===== src/rtl/eth_pkg.sv =====
// Shared Ethernet definitions: arbiter state encoding, grant encoding and EtherType values.
package eth_pkg;

    typedef enum logic [2:0] {
        ST_IDLE     = 3'd0,
        ST_REQ      = 3'd1,
        ST_SEND     = 3'd2,
        ST_WAIT_END = 3'd3,
        ST_GAP      = 3'd4
    } arb_state_t;

    typedef enum logic {
        GNT_ARP = 1'b0,
        GNT_IP  = 1'b1
    } gnt_t;

    localparam logic [15:0] ETH_TYPE_ARP = 16'h0806;
    localparam logic [15:0] ETH_TYPE_IP  = 16'h0800;

endpackage


===== src/rtl/mac_tx_arbiter_if.sv =====
// Bundle of the ARP source, IP source and MAC TX signals around mac_tx_arbiter.
// Handshake: a source holds *_tx_req until its one-cycle *_tx_ack; bytes move while *_tx_ready is high.
interface mac_tx_arbiter_if;
    import eth_pkg::*;

    logic        arp_tx_req;
    logic        arp_tx_ready;
    logic [7:0]  arp_tx_data;
    logic        arp_tx_end;
    logic        arp_tx_ack;
    logic        arp_data_req;
    logic        ip_tx_req;
    logic        ip_tx_ready;
    logic [7:0]  ip_tx_data;
    logic        ip_tx_end;
    logic        ip_tx_ack;
    logic        ip_data_req;
    logic        mac_tx_req;
    logic        mac_tx_ack;
    logic        mac_data_req;
    logic        mac_send_end;
    logic        mac_tx_ready;
    logic [7:0]  mac_tx_data;
    logic        mac_tx_end;
    logic [15:0] mac_frame_type;
    logic        arb_busy;
    logic        arb_timeout;
    arb_state_t  dbg_state;

    // Arbiter view.
    modport slave (
        input  arp_tx_req, arp_tx_ready, arp_tx_data, arp_tx_end,
        input  ip_tx_req, ip_tx_ready, ip_tx_data, ip_tx_end,
        input  mac_tx_ack, mac_data_req, mac_send_end,
        output arp_tx_ack, arp_data_req, ip_tx_ack, ip_data_req,
        output mac_tx_req, mac_tx_ready, mac_tx_data, mac_tx_end, mac_frame_type,
        output arb_busy, arb_timeout, dbg_state
    );

    // Surrounding sources and MAC view.
    modport master (
        output arp_tx_req, arp_tx_ready, arp_tx_data, arp_tx_end,
        output ip_tx_req, ip_tx_ready, ip_tx_data, ip_tx_end,
        output mac_tx_ack, mac_data_req, mac_send_end,
        input  arp_tx_ack, arp_data_req, ip_tx_ack, ip_data_req,
        input  mac_tx_req, mac_tx_ready, mac_tx_data, mac_tx_end, mac_frame_type,
        input  arb_busy, arb_timeout, dbg_state
    );

endinterface


===== src/rtl/mac_tx_arb_sel.sv =====
// Grant selection between ARP and IP requests.
// MAC_TX_ARB_ROUND_ROBIN_EN selects round-robin; otherwise ARP has fixed priority.
module mac_tx_arb_sel
    import eth_pkg::*;
(
    input  logic arp_req,
    input  logic ip_req,
`ifdef MAC_TX_ARB_ROUND_ROBIN_EN
    input  gnt_t last_served,
`endif
    output gnt_t gnt
);

    always_comb begin
        gnt = GNT_ARP;
        if (arp_req && ip_req) begin
`ifdef MAC_TX_ARB_ROUND_ROBIN_EN
            if (last_served == GNT_ARP) gnt = GNT_IP;
            else                        gnt = GNT_ARP;
`else
            gnt = GNT_ARP;
`endif
        end else if (ip_req) begin
            gnt = GNT_IP;
        end
    end

endmodule


===== src/rtl/mac_tx_arbiter.sv =====
// Shares the MAC TX path between ARP and IP: grant, MAC req/ack, data steering, IFG holdoff, watchdog.
// Define MAC_TX_ARB_ROUND_ROBIN_EN for round-robin arbitration instead of ARP-first priority.
module mac_tx_arbiter
    import eth_pkg::*;
#(
    parameter int IFG_CYCLES     = 12,
    parameter int TIMEOUT_CYCLES = 65535,
    parameter int CNT_W          = 16
) (
    input  logic            clk,
    input  logic            rstn,
    mac_tx_arbiter_if.slave bus
);

    localparam logic [CNT_W-1:0] IFG_LAST = CNT_W'(IFG_CYCLES);
    // The abort fires in the TIMEOUT_CYCLES-th cycle of a guarded state (counter starts at 0).
    localparam logic [CNT_W-1:0] TO_LAST  = CNT_W'((TIMEOUT_CYCLES > 0) ? TIMEOUT_CYCLES - 1 : 0);
    localparam logic [CNT_W-1:0] CNT_MAX  = {CNT_W{1'b1}};

    arb_state_t       state_q, state_d;
    gnt_t             gnt_q, gnt_d, sel_gnt;
    logic             gnt_vld_q, gnt_vld_d;
    logic [CNT_W-1:0] cnt_q;
    logic             ack_pulse, timeout, watchdog, steer;
    logic             g_req, g_ready, g_end;
    logic [7:0]       g_data;

`ifdef MAC_TX_ARB_ROUND_ROBIN_EN
    gnt_t last_served_q;

    always_ff @(posedge clk) begin
        if (rstn)           last_served_q <= GNT_IP;
        else if (ack_pulse) last_served_q <= gnt_q;
    end
`endif

    mac_tx_arb_sel u_sel (
        .arp_req     (bus.arp_tx_req),
        .ip_req      (bus.ip_tx_req),
`ifdef MAC_TX_ARB_ROUND_ROBIN_EN
        .last_served (last_served_q),
`endif
        .gnt         (sel_gnt)
    );

    always_ff @(posedge clk) begin
        if (rstn) begin
            state_q   <= ST_IDLE;
            gnt_q     <= GNT_ARP;
            gnt_vld_q <= 1'b0;
            cnt_q     <= '0;
        end else begin
            state_q   <= state_d;
            gnt_q     <= gnt_d;
            gnt_vld_q <= gnt_vld_d;
            if (state_d != state_q)  cnt_q <= '0;
            else if (cnt_q != CNT_MAX) cnt_q <= cnt_q + CNT_W'(1);
        end
    end

    always_comb begin
        if (gnt_q == GNT_ARP) begin
            g_req   = bus.arp_tx_req;
            g_ready = bus.arp_tx_ready;
            g_data  = bus.arp_tx_data;
            g_end   = bus.arp_tx_end;
        end else begin
            g_req   = bus.ip_tx_req;
            g_ready = bus.ip_tx_ready;
            g_data  = bus.ip_tx_data;
            g_end   = bus.ip_tx_end;
        end
    end

    assign watchdog = (cnt_q >= TO_LAST);

    always_comb begin
        state_d   = state_q;
        gnt_d     = gnt_q;
        gnt_vld_d = gnt_vld_q;
        ack_pulse = 1'b0;
        timeout   = 1'b0;
        unique case (state_q)
            // Grant is registered first; REQ follows one cycle later.
            ST_IDLE: begin
                if (gnt_vld_q) begin
                    state_d = ST_REQ;
                end else if (bus.arp_tx_req || bus.ip_tx_req) begin
                    gnt_d     = sel_gnt;
                    gnt_vld_d = 1'b1;
                end
            end
            ST_REQ: begin
                if (bus.mac_tx_ack) begin
                    ack_pulse = 1'b1;
                    state_d   = ST_SEND;
                end else if (!g_req) begin
                    gnt_vld_d = 1'b0;
                    state_d   = ST_IDLE;
                end else if (watchdog) begin
                    timeout = 1'b1;
                    state_d = ST_GAP;
                end
            end
            ST_SEND: begin
                if (bus.mac_send_end) begin
                    state_d = ST_GAP;
                end else if (g_ready && g_end) begin
                    state_d = ST_WAIT_END;
                end else if (watchdog) begin
                    timeout = 1'b1;
                    state_d = ST_GAP;
                end
            end
            ST_WAIT_END: begin
                if (bus.mac_send_end) begin
                    state_d = ST_GAP;
                end else if (watchdog) begin
                    timeout = 1'b1;
                    state_d = ST_GAP;
                end
            end
            ST_GAP: begin
                if (cnt_q >= IFG_LAST) state_d = ST_IDLE;
            end
            default: state_d = ST_IDLE;
        endcase
        if (state_d == ST_GAP) gnt_vld_d = 1'b0;
    end

    always_comb begin
        steer              = (state_q == ST_SEND) || (state_q == ST_WAIT_END);
        bus.mac_tx_req     = (state_q == ST_REQ);
        bus.mac_tx_ready   = (state_q == ST_SEND) && g_ready;
        bus.mac_tx_data    = steer ? g_data : 8'h00;
        bus.mac_tx_end     = steer && g_end;
        bus.arp_data_req   = steer && (gnt_q == GNT_ARP) && bus.mac_data_req;
        bus.ip_data_req    = steer && (gnt_q == GNT_IP) && bus.mac_data_req;
        bus.arp_tx_ack     = ack_pulse && (gnt_q == GNT_ARP);
        bus.ip_tx_ack      = ack_pulse && (gnt_q == GNT_IP);
        bus.mac_frame_type = 16'h0000;
        if (steer || (state_q == ST_REQ))
            bus.mac_frame_type = (gnt_q == GNT_ARP) ? ETH_TYPE_ARP : ETH_TYPE_IP;
        bus.arb_busy       = (state_q != ST_IDLE);
        bus.arb_timeout    = timeout;
        bus.dbg_state      = state_q;
    end

endmodule


===== src/flat_wrapper.sv =====
// flat-port wrapper written by rule: the top's interface ports become plain ports
module mac_tx_arbiter_flat import eth_pkg::*;
#(
    parameter int IFG_CYCLES     = 12,
    parameter int TIMEOUT_CYCLES = 65535,
    parameter int CNT_W          = 16
)
  (clk, rstn, bus_arp_tx_req, bus_arp_tx_ready, bus_arp_tx_data, bus_arp_tx_end, bus_ip_tx_req, bus_ip_tx_ready, bus_ip_tx_data, bus_ip_tx_end, bus_mac_tx_ack, bus_mac_data_req, bus_mac_send_end, bus_arp_tx_ack, bus_arp_data_req, bus_ip_tx_ack, bus_ip_data_req, bus_mac_tx_req, bus_mac_tx_ready, bus_mac_tx_data, bus_mac_tx_end, bus_mac_frame_type, bus_arb_busy, bus_arb_timeout, bus_dbg_state);
  mac_tx_arbiter_if bus_i ();
  input  logic clk;
  input  logic rstn;
  input wire logic [$bits(bus_i.arp_tx_req)-1:0] bus_arp_tx_req;
  input wire logic [$bits(bus_i.arp_tx_ready)-1:0] bus_arp_tx_ready;
  input wire logic [$bits(bus_i.arp_tx_data)-1:0] bus_arp_tx_data;
  input wire logic [$bits(bus_i.arp_tx_end)-1:0] bus_arp_tx_end;
  input wire logic [$bits(bus_i.ip_tx_req)-1:0] bus_ip_tx_req;
  input wire logic [$bits(bus_i.ip_tx_ready)-1:0] bus_ip_tx_ready;
  input wire logic [$bits(bus_i.ip_tx_data)-1:0] bus_ip_tx_data;
  input wire logic [$bits(bus_i.ip_tx_end)-1:0] bus_ip_tx_end;
  input wire logic [$bits(bus_i.mac_tx_ack)-1:0] bus_mac_tx_ack;
  input wire logic [$bits(bus_i.mac_data_req)-1:0] bus_mac_data_req;
  input wire logic [$bits(bus_i.mac_send_end)-1:0] bus_mac_send_end;
  output wire logic [$bits(bus_i.arp_tx_ack)-1:0] bus_arp_tx_ack;
  output wire logic [$bits(bus_i.arp_data_req)-1:0] bus_arp_data_req;
  output wire logic [$bits(bus_i.ip_tx_ack)-1:0] bus_ip_tx_ack;
  output wire logic [$bits(bus_i.ip_data_req)-1:0] bus_ip_data_req;
  output wire logic [$bits(bus_i.mac_tx_req)-1:0] bus_mac_tx_req;
  output wire logic [$bits(bus_i.mac_tx_ready)-1:0] bus_mac_tx_ready;
  output wire logic [$bits(bus_i.mac_tx_data)-1:0] bus_mac_tx_data;
  output wire logic [$bits(bus_i.mac_tx_end)-1:0] bus_mac_tx_end;
  output wire logic [$bits(bus_i.mac_frame_type)-1:0] bus_mac_frame_type;
  output wire logic [$bits(bus_i.arb_busy)-1:0] bus_arb_busy;
  output wire logic [$bits(bus_i.arb_timeout)-1:0] bus_arb_timeout;
  output wire logic [$bits(bus_i.dbg_state)-1:0] bus_dbg_state;
  assign bus_i.arp_tx_req = bus_arp_tx_req;
  assign bus_i.arp_tx_ready = bus_arp_tx_ready;
  assign bus_i.arp_tx_data = bus_arp_tx_data;
  assign bus_i.arp_tx_end = bus_arp_tx_end;
  assign bus_i.ip_tx_req = bus_ip_tx_req;
  assign bus_i.ip_tx_ready = bus_ip_tx_ready;
  assign bus_i.ip_tx_data = bus_ip_tx_data;
  assign bus_i.ip_tx_end = bus_ip_tx_end;
  assign bus_i.mac_tx_ack = bus_mac_tx_ack;
  assign bus_i.mac_data_req = bus_mac_data_req;
  assign bus_i.mac_send_end = bus_mac_send_end;
  assign bus_arp_tx_ack = bus_i.arp_tx_ack;
  assign bus_arp_data_req = bus_i.arp_data_req;
  assign bus_ip_tx_ack = bus_i.ip_tx_ack;
  assign bus_ip_data_req = bus_i.ip_data_req;
  assign bus_mac_tx_req = bus_i.mac_tx_req;
  assign bus_mac_tx_ready = bus_i.mac_tx_ready;
  assign bus_mac_tx_data = bus_i.mac_tx_data;
  assign bus_mac_tx_end = bus_i.mac_tx_end;
  assign bus_mac_frame_type = bus_i.mac_frame_type;
  assign bus_arb_busy = bus_i.arb_busy;
  assign bus_arb_timeout = bus_i.arb_timeout;
  assign bus_dbg_state = bus_i.dbg_state;
  mac_tx_arbiter #(.IFG_CYCLES(IFG_CYCLES), .TIMEOUT_CYCLES(TIMEOUT_CYCLES), .CNT_W(CNT_W)) u_core (.clk(clk), .rstn(rstn), .bus(bus_i));
endmodule

===== config.mk =====
export PLATFORM = ihp-sg13g2
export DESIGN_NAME = mac_tx_arbiter_flat
export DESIGN_NICKNAME = d
export VERILOG_FILES = /design/src/rtl/eth_pkg.sv /design/src/rtl/mac_tx_arbiter_if.sv /design/src/rtl/mac_tx_arb_sel.sv /design/src/rtl/mac_tx_arbiter.sv /design/src/flat_wrapper.sv
export SDC_FILE = /design/constraint.sdc
export NUM_CORES = 1
export LEC_CHECK = 0
export BUFFER_PORTS_ARGS = -buffer_cell sg13g2_buf_2
export CAP_MARGIN = 15
export CORE_MARGIN = 22
export CORE_UTILIZATION = 32
export CTS_BUF_LIST = sg13g2_buf_4 sg13g2_buf_8 sg13g2_buf_16
export CTS_CLUSTER_DIAMETER = 150
export DETAILED_ROUTE_END_ITERATION = 8
export PLACE_DENSITY = 0.54
export SLEW_MARGIN = 20
export SYNTH_ARGS = -nofsm -noshare
export SYNTH_HDL_FRONTEND = slang
export SYNTH_HIERARCHICAL = 1
export SYNTH_SLANG_ARGS = --single-unit

===== constraint.sdc =====
create_clock -name clk -period 2.5 [get_ports clk]
set_input_delay 0.125 -clock clk [delete_from_list [all_inputs] [get_ports clk]]
set_output_delay 0.125 -clock clk [all_outputs]
set_load 0.02 [all_outputs]

# == Word-level counts from Yosys, hierarchy flattened ==
# Index checks and enable logic that the tools add are counted.
# op_classes
addsub,1
muxes,32
magnitude_cmp,2
n_bitwise,2
eq_ne,9
n_reduce_logical,20
# op_table
op,n
2-to-1 mux 3 bit,9
2-to-1 mux 1 bit,17
"adder 16 x 1 -> 16 bit, second input constant",1
"greater-or-equal comparator 16 bit, second input constant",1
"greater-or-equal comparator 16 x 4 -> 1 bit, second input constant",1
2-to-1 mux 16 bit,1
2-to-1 mux 8 bit,2
"!= test 16 bit, second input constant",1
one-hot mux 3 bit (5 select lines),1
logical AND 1 bit,10
"== test 3 x 2 -> 1 bit, second input constant",2
"== test 3 bit, second input constant",2
AND reduction 3 bit,2
"!= test 2 bit, second input constant",2
OR reduction 2 bit,2
"== test 3 x 1 -> 1 bit, second input constant",1
logical NOT 3 bit,1
logical OR 1 bit,3
!= test 3 bit,1
one-hot mux 1 bit (3 select lines),1
nonzero test 3 bit,1
NOT 1 bit,2
one-hot mux 1 bit (2 select lines),1
nonzero test 2 bit,1
# word_totals
out_inout_bits,36
in_bits,27
register_bits,21

# == Logic depth before layout (Yosys ltp) ==
# Gate-level depths: netlist of the first run.
# logic_depth
word_depth,7
depth_mapped,9

# == Modules after synthesis ==
# Netlist of the first run, hierarchy kept.
# modules_own_cells
module,instances,cells_per_inst,area_per_inst_um2,seq_area_each_um2
mac_tx_arbiter,1,202,2854.0,1028.8
mac_tx_arb_sel,1,1,12.7,0.0

# == Least setup slack after synthesis of the first run ==
# No wires, ideal clock.
# synth_timing
path_kind,register -> register
startpoint,"reg u_core.state_q[0], in the netlist u_core/bus.dbg_state[0]"
endpoint,reg u_core.cnt_q[10]
path_stages_with_launch,9
period_less_slack_ns,1.252
setup_slack_ns,1.248
n_path_buf,3
setup_time_ns,0.118
t_arrival_ns,1.134
path_cell_list,dfrbpq_1 -> buf_16 -> or4_1 -> a21oi_1 -> a21oi_1 -> a221oi_1 -> buf_4 -> buf_8 -> and3_1
# synth_via
elab_chain_len,6
# synth_lines
item,line,text
"start, declared",mac_tx_arbiter.sv:20,"arb_state_t state_q, state_d;"
"start signal, assigned",mac_tx_arbiter.sv:53,state_q <= state_d;
2-to-1 mux 3 bit,"mac_tx_arbiter.sv:100, mac_tx_arbiter.sv:110, mac_tx_arbiter.sv:118",
2-to-1 mux 3 bit (on tied branches),"mac_tx_arbiter.sv:108, mac_tx_arbiter.sv:97",
2-to-1 mux 3 bit (on tied branches),"mac_tx_arbiter.sv:106, mac_tx_arbiter.sv:94",
one-hot mux 3 bit (5 select lines),mac_tx_arbiter.sv:83,unique case (state_q)
!= test 3 bit (*),mac_tx_arbiter.sv:56,if (state_d != state_q) cnt_q <= '0;
OR reduction 2 bit (no source line) (*),--,
"end signal, assigned",mac_tx_arbiter.sv:57,else if (cnt_q != CNT_MAX) cnt_q <= cnt_q + CNT_W'(1);
"end, declared",mac_tx_arbiter.sv:23,logic [CNT_W-1:0] cnt_q;
# Every way passes the cells marked *; elsewhere a longest branch is shown, timed or not.
# A chain may end at the register's enable or synchronous reset.

# == Worst setup path in the final report of the first run ==
# layout_timing
startpoint,reg u_core.cnt_q[6]
endpoint,reg u_core.cnt_q[8]
# layout_via
elab_chain_len,7
# layout_lines
item,line,text
greater-or-equal comparator 16 bit,mac_tx_arbiter.sv:75,assign watchdog = (cnt_q >= TO_LAST);
2-to-1 mux 3 bit,"mac_tx_arbiter.sv:100, mac_tx_arbiter.sv:110, mac_tx_arbiter.sv:118",
2-to-1 mux 3 bit (on tied branches),"mac_tx_arbiter.sv:108, mac_tx_arbiter.sv:97",
2-to-1 mux 3 bit (on tied branches),"mac_tx_arbiter.sv:106, mac_tx_arbiter.sv:94",
one-hot mux 3 bit (5 select lines),mac_tx_arbiter.sv:83,
!= test 3 bit,mac_tx_arbiter.sv:56,
OR reduction 2 bit (no source line),--,
# Several ways; a longest one is shown, not always the timed one.

==> results of run 1 <==
## cell usage after synthesis, drive strengths merged
cell,number,area [um^2]
inv,13,70.8
nor2b,5,49.0
o21ai,7,63.5
a221oi,2,29.0
nand3b,4,50.8
nand4,5,54.4
dfrbpq,21,1030
tiehi,1,7.26
nor2,11,87.1
a21oi,17,160
nand2,24,178
and2,3,27.2
mux2,2,36.3
buf,25,276
nor4,6,65.3
xnor2,6,87.1
or2,1,9.07
tielo,1,7.26
a22oi,1,10.8
xor2,7,102
nand2b,2,18.1
nor3,11,107
and3,16,203
and4,2,29.0
or4,3,43.5
a21o,1,12.7
nand3,6,54.4
## registers in the layout, summed over array words and instances, names as in the netlist
| register | flops |
|---|---|
| u_core/cnt_q | 16 |
| u_core/bus.dbg_state | 3 |
| u_core/gnt_q | 1 |
| u_core/gnt_vld_q | 1 |
## final cells by class
| cell class | instances | area (um^2) |
|---|---|---|
| fill | 571 | 5130 |
| multi-input combinational | 142 | 1480 |
| sequential | 21 | 1030 |
| timing repair buffer | 61 | 532 |
| tie | 34 | 247 |
| clock buffer | 5 | 72.6 |
| inverter | 13 | 70.8 |
| clock inverter | 3 | 16.3 |
## power groups by stage
stage          clock [W]  combinational, W  sequential (W)
6_report        0.000159          0.000130        0.000477
5_1_grt         0.000181          0.000144        0.000477
4_1_cts         0.000165          0.000130        0.000476
3_5_place_dp           0          0.000129        0.000483
3_3_place_gp           0          0.000130        0.000483
2_1_floorplan          0         0.0000990        0.000483
## metrics by stage
stage,cell area [um^2],cells,power (W),setup WS (ps)
global placement,3350,271,0.000613,1040
CTS,3440,279,0.000771,1010
floorplan,3100,235,0.000582,1250
detailed placement,3350,271,0.000612,1030
global route,3440,279,0.000802,897
finish,3440,279,0.000765,1010
## cell families after synthesis
family	Yosys count	synth area share (%)
AO/OA/AOI/OAI	28	9.62
XOR/XNOR	13	6.58
buffers and inverters	38	12.1
flip-flops	21	35.9
multiplexers	2	1.27
other	2	0.506
AND/OR/NAND/NOR	99	34.1
## critical path, stage by stage (launching register included)
cell	delay (ps)
dfrbpq_1	220
nand3_1	280
or4_1	320
buf_1	140
nand3b_1	70
a221oi_1	80
buf_1	170
and3_1	110
## how the worst max path moves through the flow
stage | from | end | depth (start not counted)
2_1_floorplan | u_core/bus.dbg_state[0]$_SDFF_PP0_ | u_core/cnt_q[10]$_SDFFE_PP0P_ | 8
3_3_place_gp | u_core/cnt_q[7]$_SDFFE_PP0P_ | u_core/cnt_q[13]$_SDFFE_PP0P_ | 7
3_5_place_dp | u_core/cnt_q[6]$_SDFFE_PP0P_ | u_core/cnt_q[4]$_SDFFE_PP0P_ | 7
4_1_cts | u_core/cnt_q[6]$_SDFFE_PP0P_ | u_core/cnt_q[3]$_SDFFE_PP0P_ | 7
5_1_grt | u_core/cnt_q[6]$_SDFFE_PP0P_ | u_core/cnt_q[3]$_SDFFE_PP0P_ | 7
6_report | u_core/cnt_q[6]$_SDFFE_PP0P_ | u_core/cnt_q[8]$_SDFFE_PP0P_ | 7
## layer usage
layer / vias up / part of all wire [%]
Metal3: 15 / 47
Metal1: 812 / -
Metal4: 0 / 1.2
Metal5: - / 0
Metal2: 662 / 52
==> metrics.yaml, run 1 <==
timing.fmax_mhz: 670
ant_nets: 0
worst_pin_slew_ps: 292
row_count: 24
initial_core_util_pct: 33.4
final_cell_mix: "buf_2 (49), nand2_1 (23), dfrbpq_1 (21), tiehi (21)"
fin_util_pct: 40.1
io_pins: 63
hold_viol: 0
ctsResizeCount: 0
fin_crit_sh_pct: 59.7
arrival_ps: 1570
antenna_cells: 0
layout-drive-gt1-share_pct: 21.5
taps: 0
grt_pass1_vias: 1560
grtUsageTotal_pct: 4.59
syn2layout_area_growth_pct: 20.1
use_metal3_pct: 7.44
nets: 305
cts_made_buffers: 5
reg2reg_from: "u_core/cnt_q[6]$_SDFFE_PP0P_"
netSwitchingFraction_pct: 22.2
antenna_found_initial: 0
clock_skew_ps: 7.69
synthesis.area_mm2: 0.00287
clockBufferDepth: 2
min_from: "rstn"
maxCapViolations: 0
cts_tree: "built"
criticalPathCategory: "reg2reg"
grt_start_max_net_pins: 9
combPwrFrac_pct: 16.9
die_h_um: 139
reg2reg_depth: 7
drt_pass1_iterations: 4
power.leakage_nw: 329
avgSynthCellArea_um2: 14.1
route.detailed.drc: 0
gp_congestion: 0.568
finalMaxSlewViolations: 0
final_common_cell: "buf_2"
via_count: 1489
grt_util_metal4_pct: 0
cts_setup_buffers: 0
metal3_length_mm: 2.93
r2r_end: "u_core/cnt_q[8]$_SDFFE_PP0P_"
ys_seq_area_share_pct: 35.9
dieArea_mm2: 0.0192
p_per_area_mw_per_mm2: 222
drv_fanout: 0
ys_ff_latch: 21
min_path_cells: 2
clock-root-buffer: "buf_4"
top_usage_layer: "Metal2"
die_w_um: 139
cts_sinks: 21
holdWs_ps: 82.2
wire_per_inst_um: 22.5
outcome: "finished, final reports clean"
finalSetupViolCount: 0
critical_path_required_ps: 2580
cts_hold_buf: 0
p_switching_w: 0.000170
rrSetupSlack_ps: 1010
post-route-min-period_ps: 1490
detail_route.vias_per_cell: 5.34
ys_warn_count: 5
internal-power_w: 0.000595
setup.worst_path.start_class: "register"
hold_class: "in2reg"
grt_overflow_total: 0
port_buffers: 49
cp_max_fo: 8
totalWireLength_mm: 6.27
fin_tns_setup_ps: 0
vdd_drop_max_uv: 1780
cts_max_level: 2
slew_headroom_pct: 88.4
hold_end: "u_core/bus.dbg_state[1]$_SDFF_PP0_"
p_clk_share_pct: 20.8
drt-metal2-wl_mm: 3.26
netlist_instances: 203
route.metal4.wl_um: 73
grt_pass1_wl_mm: 9.75
ys_types: 36
dp_hpwl_mm: 5.19
core_area_mm2: 0.00858
rsz0062_at_grt: "no"
clk_latency_ps: 200
grt_use_metal2_pct: 11.4
end_kind: "register"
clk_pin_slew_ps: 50
drt_iter0_drc: 76
pwr-share-seq_pct: 62.3
No activity file was read; power rests on OpenSTA's default activity.
==> inputs of run 2 (changes only) <==
- clock period: 2.5 -> 1.42 ns (I/O delays scaled with it)
==> metrics.yaml, run 2 (same netlist as run 1, synthesis figures left out) <==
place_inst: 280
grt_start_max_net_pins: 9
setup.worst_path.start_class: "register"
r2r_end: "u_core/cnt_q[11]$_SDFFE_PP0P_"
layout-drive-gt1-share_pct: 22.5
p_per_area_mw_per_mm2: 384
drt-metal2-wl_mm: 3.44
cts_max_level: 2
timing.fmax_mhz: 746
crit_end: "bus_arb_timeout"
vdd_drop_max_uv: 3840
criticalPathCategory: "reg2out"
fin_crit_sh_pct: 94.4
outcome: "finished, final reports clean"
route.metal4.wl_um: 66
syn2layout_area_growth_pct: 23.3
rrSetupSlack_ps: 80
cp_max_fo: 5
cts_sinks: 21
clock-root-buffer: "buf_4"
final_cell_mix: "buf_2 (53), nand2_1 (23), dfrbpq_1 (21), tiehi (21), buf_1 (18)"
drv_fanout: 0
port_buffers: 49
antenna_cells: 0
drt_iter0_drc: 85
hold_class: "in2reg"
clk_latency_ps: 190
reg2reg_from: "u_core/cnt_q[3]$_SDFFE_PP0P_"
route.detailed.drc: 0
place_area_mm2: 0.00342
fillers: 558
gp_congestion: 0.570
antenna_found_initial: 0
holdWs_ps: 46.4
arrival_ps: 1270
grtUsageTotal_pct: 4.56
row_count: 24
stdcell_count: 289
clk_pin_slew_ps: 50
fin_util_pct: 41.2
slew_headroom_pct: 89.7
die_w_um: 139
end_kind: "output port"
regMostFlops: "u_core/cnt_q"
via_count: 1525
cts_made_buffers: 5
dieArea_mm2: 0.0192
worstSetupStartpoint: "u_core/cnt_q[9]$_SDFFE_PP0P_"
finalSetupViolCount: 0
wire_per_inst_um: 22.3
grt_pass1_vias: 1627
die_h_um: 139
metal3_length_mm: 2.93
grt_pass1_wl_mm: 9.75
clock_skew_ps: 4.76
cts_tree: "built"
dp_hpwl_mm: 5.32
hold_viol: 0
totalWireLength_mm: 6.44
grt_overflow_total: 0
io_pins: 63
largest_reg_flops: 16
maxCapViolations: 0
fin_area_mm2: 0.00353
initial_core_util_pct: 33.4
final_common_cell: "buf_2"
drt_pass1_iterations: 4
ant_nets: 0
worst_pin_slew_ps: 259
finalMaxSlewViolations: 0
taps: 0
reg2reg_depth: 7
critical_path_required_ps: 1350
post-route-min-period_ps: 1340
clockBufferDepth: 2
detail_route.vias_per_cell: 5.28
nets: 315
core_area_mm2: 0.00858
power.leakage_nw: 326
[run 2: cell type report]
type / instances / area (um^2) / share of cell area, %
Clock buffer: 5 / 72.6 / 2.05
Clock inverter: 3 / 16.3 / 0.462
Inverter: 13 / 70.8 / 2.00
Multi-Input combinational cell: 142 / 1490 / 42.1
Sequential cell: 21 / 1030 / 29.1
Tie cell: 34 / 247 / 6.98
Timing Repair Buffer: 71 / 611 / 17.3
[run 2: worst min path at each step]
stage | end | cells past startpoint | slack [ps] | start
global placement | u_core/gnt_q$_SDFFE_PP0P_ | 2 | 250 | rstn
CTS | u_core/bus.dbg_state[1]$_SDFF_PP0_ | 2 | 40 | rstn
detailed placement | u_core/gnt_q$_SDFFE_PP0P_ | 2 | 250 | rstn
finish | u_core/bus.dbg_state[1]$_SDFF_PP0_ | 2 | 50 | rstn
floorplan | u_core/bus.dbg_state[0]$_SDFF_PP0_ | 1 | 120 | rstn
global route | u_core/bus.dbg_state[1]$_SDFF_PP0_ | 2 | 40 | rstn
[run 2: power by group]
group | switching [W] | internal [W]
clock | 0.000140 | 0.000136
combinational | 0.000146 | 0.0000941
sequential | 0.0000150 | 0.000824
[run 2: metrics by stage]
| step | setup WS [ps] | setup TNS [ps] | power, W |
|---|---|---|---|
| final | 79.2 | 0 | 0.00136 |
| after global routing | -83.8 | -83.8 | 0.00141 |
| after CTS | 16.4 | 0 | 0.00136 |
| after detailed placement | 70.2 | 0 | 0.00108 |
| after global placement | 50.4 | 0 | 0.00109 |
| after floorplan | 168 | 0 | 0.00102 |
[run 2: repair_timing]
action,4_1_cts,5_1_grt
setup buffers,0,1
resized for setup,0,3
endpoints found under the setup margin,0,16
hold buffers,0,0
[run 2: routing by layer]
layer	up-vias	share of wire (%)	track usage [%]
Metal1	833	-	-
Metal2	679	53	10.7
Metal3	13	46	7.84
Metal4	0	1.0	0
Metal5	-	0	0
[run 2: worst max-delay path, cell delays in order (launching register included)]
cell	delay, ps
dfrbpq_1	240
nand4_1	180
buf_1	130
nor4_1	250
o21ai_1	120
inv_1	50
buf_2	100
==> inputs of run 3 (changes only) <==
--- a/config.mk
+++ b/config.mk
@@ -17,4 +17,3 @@
 export SYNTH_ARGS = -nofsm -noshare
 export SYNTH_HDL_FRONTEND = slang
-export SYNTH_HIERARCHICAL = 1
 export SYNTH_SLANG_ARGS = --single-unit
==> constraint.sdc (replaced) <==
create_clock -name clk -period 1.42 [get_ports clk]
set_input_delay 0.284 -clock clk [delete_from_list [all_inputs] [get_ports clk]]
set_output_delay 0.284 -clock clk [all_outputs]
set_load 0.02 [all_outputs]
==> metrics.yaml, run 3 <==
wire_per_inst_um: 23.0
grt_pass1_vias: 1591
grt_overflow_total: 0
yosys.area.top_type: "dfrbpq_1"
drv_fanout: 0
post-route-min-period_ps: 1350
core_area_mm2: 0.00858
stdcell_count: 290
critical_path_required_ps: 1140
timing.fmax_mhz: 741
cts_tree: "built"
antenna_found_initial: 0
finalMaxSlewViolations: 0
netlist_instances: 200
netlist_top_cells_area: "dfrbpq_1 (36%), nand2_1 (6.1%), a21oi_1 (5.7%), nor3_2 (5.7%), xor2_1 (5.6%)"
yosys_most_used_dff: "dfrbpq_1"
grtUsageTotal_pct: 4.80
grt_pass1_wl_mm: 10.3
ys_warn_count: 1
hold_class: "in2reg"
hold_viol: 0
ys_seq_area_share_pct: 35.9
fin_crit_sh_pct: 95.0
avgSynthCellArea_um2: 14.3
die_h_um: 139
maxCapViolations: 0
row_count: 24
min_from: "rstn"
yosys.area.top_type_share_pct: 35.9
setup.worst_path.start_class: "register"
reg2reg_from: "u_core.cnt_q[7]$_SDFFE_PP0P_"
largest_reg_flops: 16
vdd_drop_max_uv: 2770
outcome: "finished, final reports clean"
clockBufferDepth: 2
ys_types: 31
synth_compound_area_share_pct: 10.9
clock-root-buffer: "buf_4"
drt_pass1_iterations: 4
layout-drive-gt1-share_pct: 29.3
cts_made_buffers: 5
slew_headroom_pct: 91.8
syn2layout_area_growth_pct: 26.1
worst_pin_slew_ps: 205
clk_pin_slew_ps: 40
final_common_cell: "buf_2"
gp_congestion: 0.548
finalSetupViolCount: 0
cts_sinks: 21
fin_tns_setup_ps: 0
cp_max_fo: 6
detail_route.vias_per_cell: 5.30
place_inst: 276
die_w_um: 139
final_cell_mix: "buf_2 (54), nand2_1 (23), tiehi (21), buf_1 (19), a21oi_1 (17)"
p_per_area_mw_per_mm2: 369
arrival_ps: 1060
drt_iter0_drc: 51
criticalPathCategory: "reg2out"
rsz0062_at_grt: "no"
worstSetupStartpoint: "u_core.cnt_q[7]$_SDFFE_PP0P_"
clk_latency_ps: 190
route.detailed.drc: 0
clock_skew_ps: 2.79
synth_most_common_cell: "nand2_1"
fin_util_pct: 42.2
initial_core_util_pct: 33.4
p_total_w: 0.00133
ys_ff_latch: 21
yosys.area_share.simple_pct: 35.1
via_count: 1538
nets: 316
synth.area.mux_share_pct: 1.27
io_pins: 63
cts_max_level: 2
antenna_cells: 0
synthesis.area_mm2: 0.00287
totalWireLength_mm: 6.66
dp_hpwl_mm: 5.51
port_buffers: 49
regMostFlops: "u_core.cnt_q"
synth_xor_area_share_pct: 6.07
end_kind: "output port"
ant_nets: 0
synthTopCellsByCount: "nand2_1 (24), dfrbpq_1 (21), a21oi_1 (18), buf_1 (18), xor2_1 (11)"
grt_start_max_net_pins: 9
synth_comb_area_leader: "simple AND/OR/NAND/NOR gates"
taps: 0
dieArea_mm2: 0.0192
power.leakage_nw: 319
[run 3: worst paths after layout]
kind | end | slack, ps | cells past startpoint
max reg2reg | u_core.cnt_q[15]$_SDFFE_PP0P_ | 90 | 7
min reg2reg | u_core.cnt_q[15]$_SDFFE_PP0P_ | 350 | 2
max | bus_arb_timeout | 70 | 4
min | u_core.bus.dbg_state[1]$_SDFF_PP0_ | 260 | 2
[run 3: cell type report]
type                       instances  area [um^2]
multi-input combinational        149         1560
sequential                        21         1050
tie                               34          247
timing repair buffer              74          651
inverter                           4         23.6
clock buffer                       5         72.6
clock inverter                     3         16.3
fill                             569         4960
[run 3: what timing repair did]
item                                    CTS  global route
gates resized for setup                   1            17
pin swaps                                 1             3
setup buffers                             0             6
endpoints found under the setup margin    2            27
hold buffers                              0             0
[run 3: cell families after synthesis]
group | count (synthesis)
AND/OR/NAND/NOR | 104
AO/OA/AOI/OAI | 31
buffers and inverters | 28
flip-flops | 21
XOR/XNOR | 12
multiplexers | 2
other | 2
[run 3: routing by layer]
metal   GRT usage [%]  wire length (um)  up-vias
Metal5              0                 0        -
Metal4              0                55        0
Metal3           6.85              2660       15
Metal2           13.1              3940      678
Metal1              -                 -      845
[run 3: power by group]
part           switching, W  internal [W]
Sequential        0.0000131      0.000824
Clock              0.000138      0.000136
Combinational      0.000136     0.0000856
[run 3: worst max-delay path: stages (launching register included)]
cell	delay (ps)
dfrbpq_2	210
nand4_1	150
or4_1	300
a21oi_2	110
buf_8	90
[run 3: through the flow]
step	worst slack, ps	instance area (um^2)	hold WS (ps)
global route	0.665	3620	250
floorplan	178	3100	284
detailed placement	47.7	3410	339
finish	71.3	3620	255
CTS	10.7	3510	250
global placement	80.4	3410	331
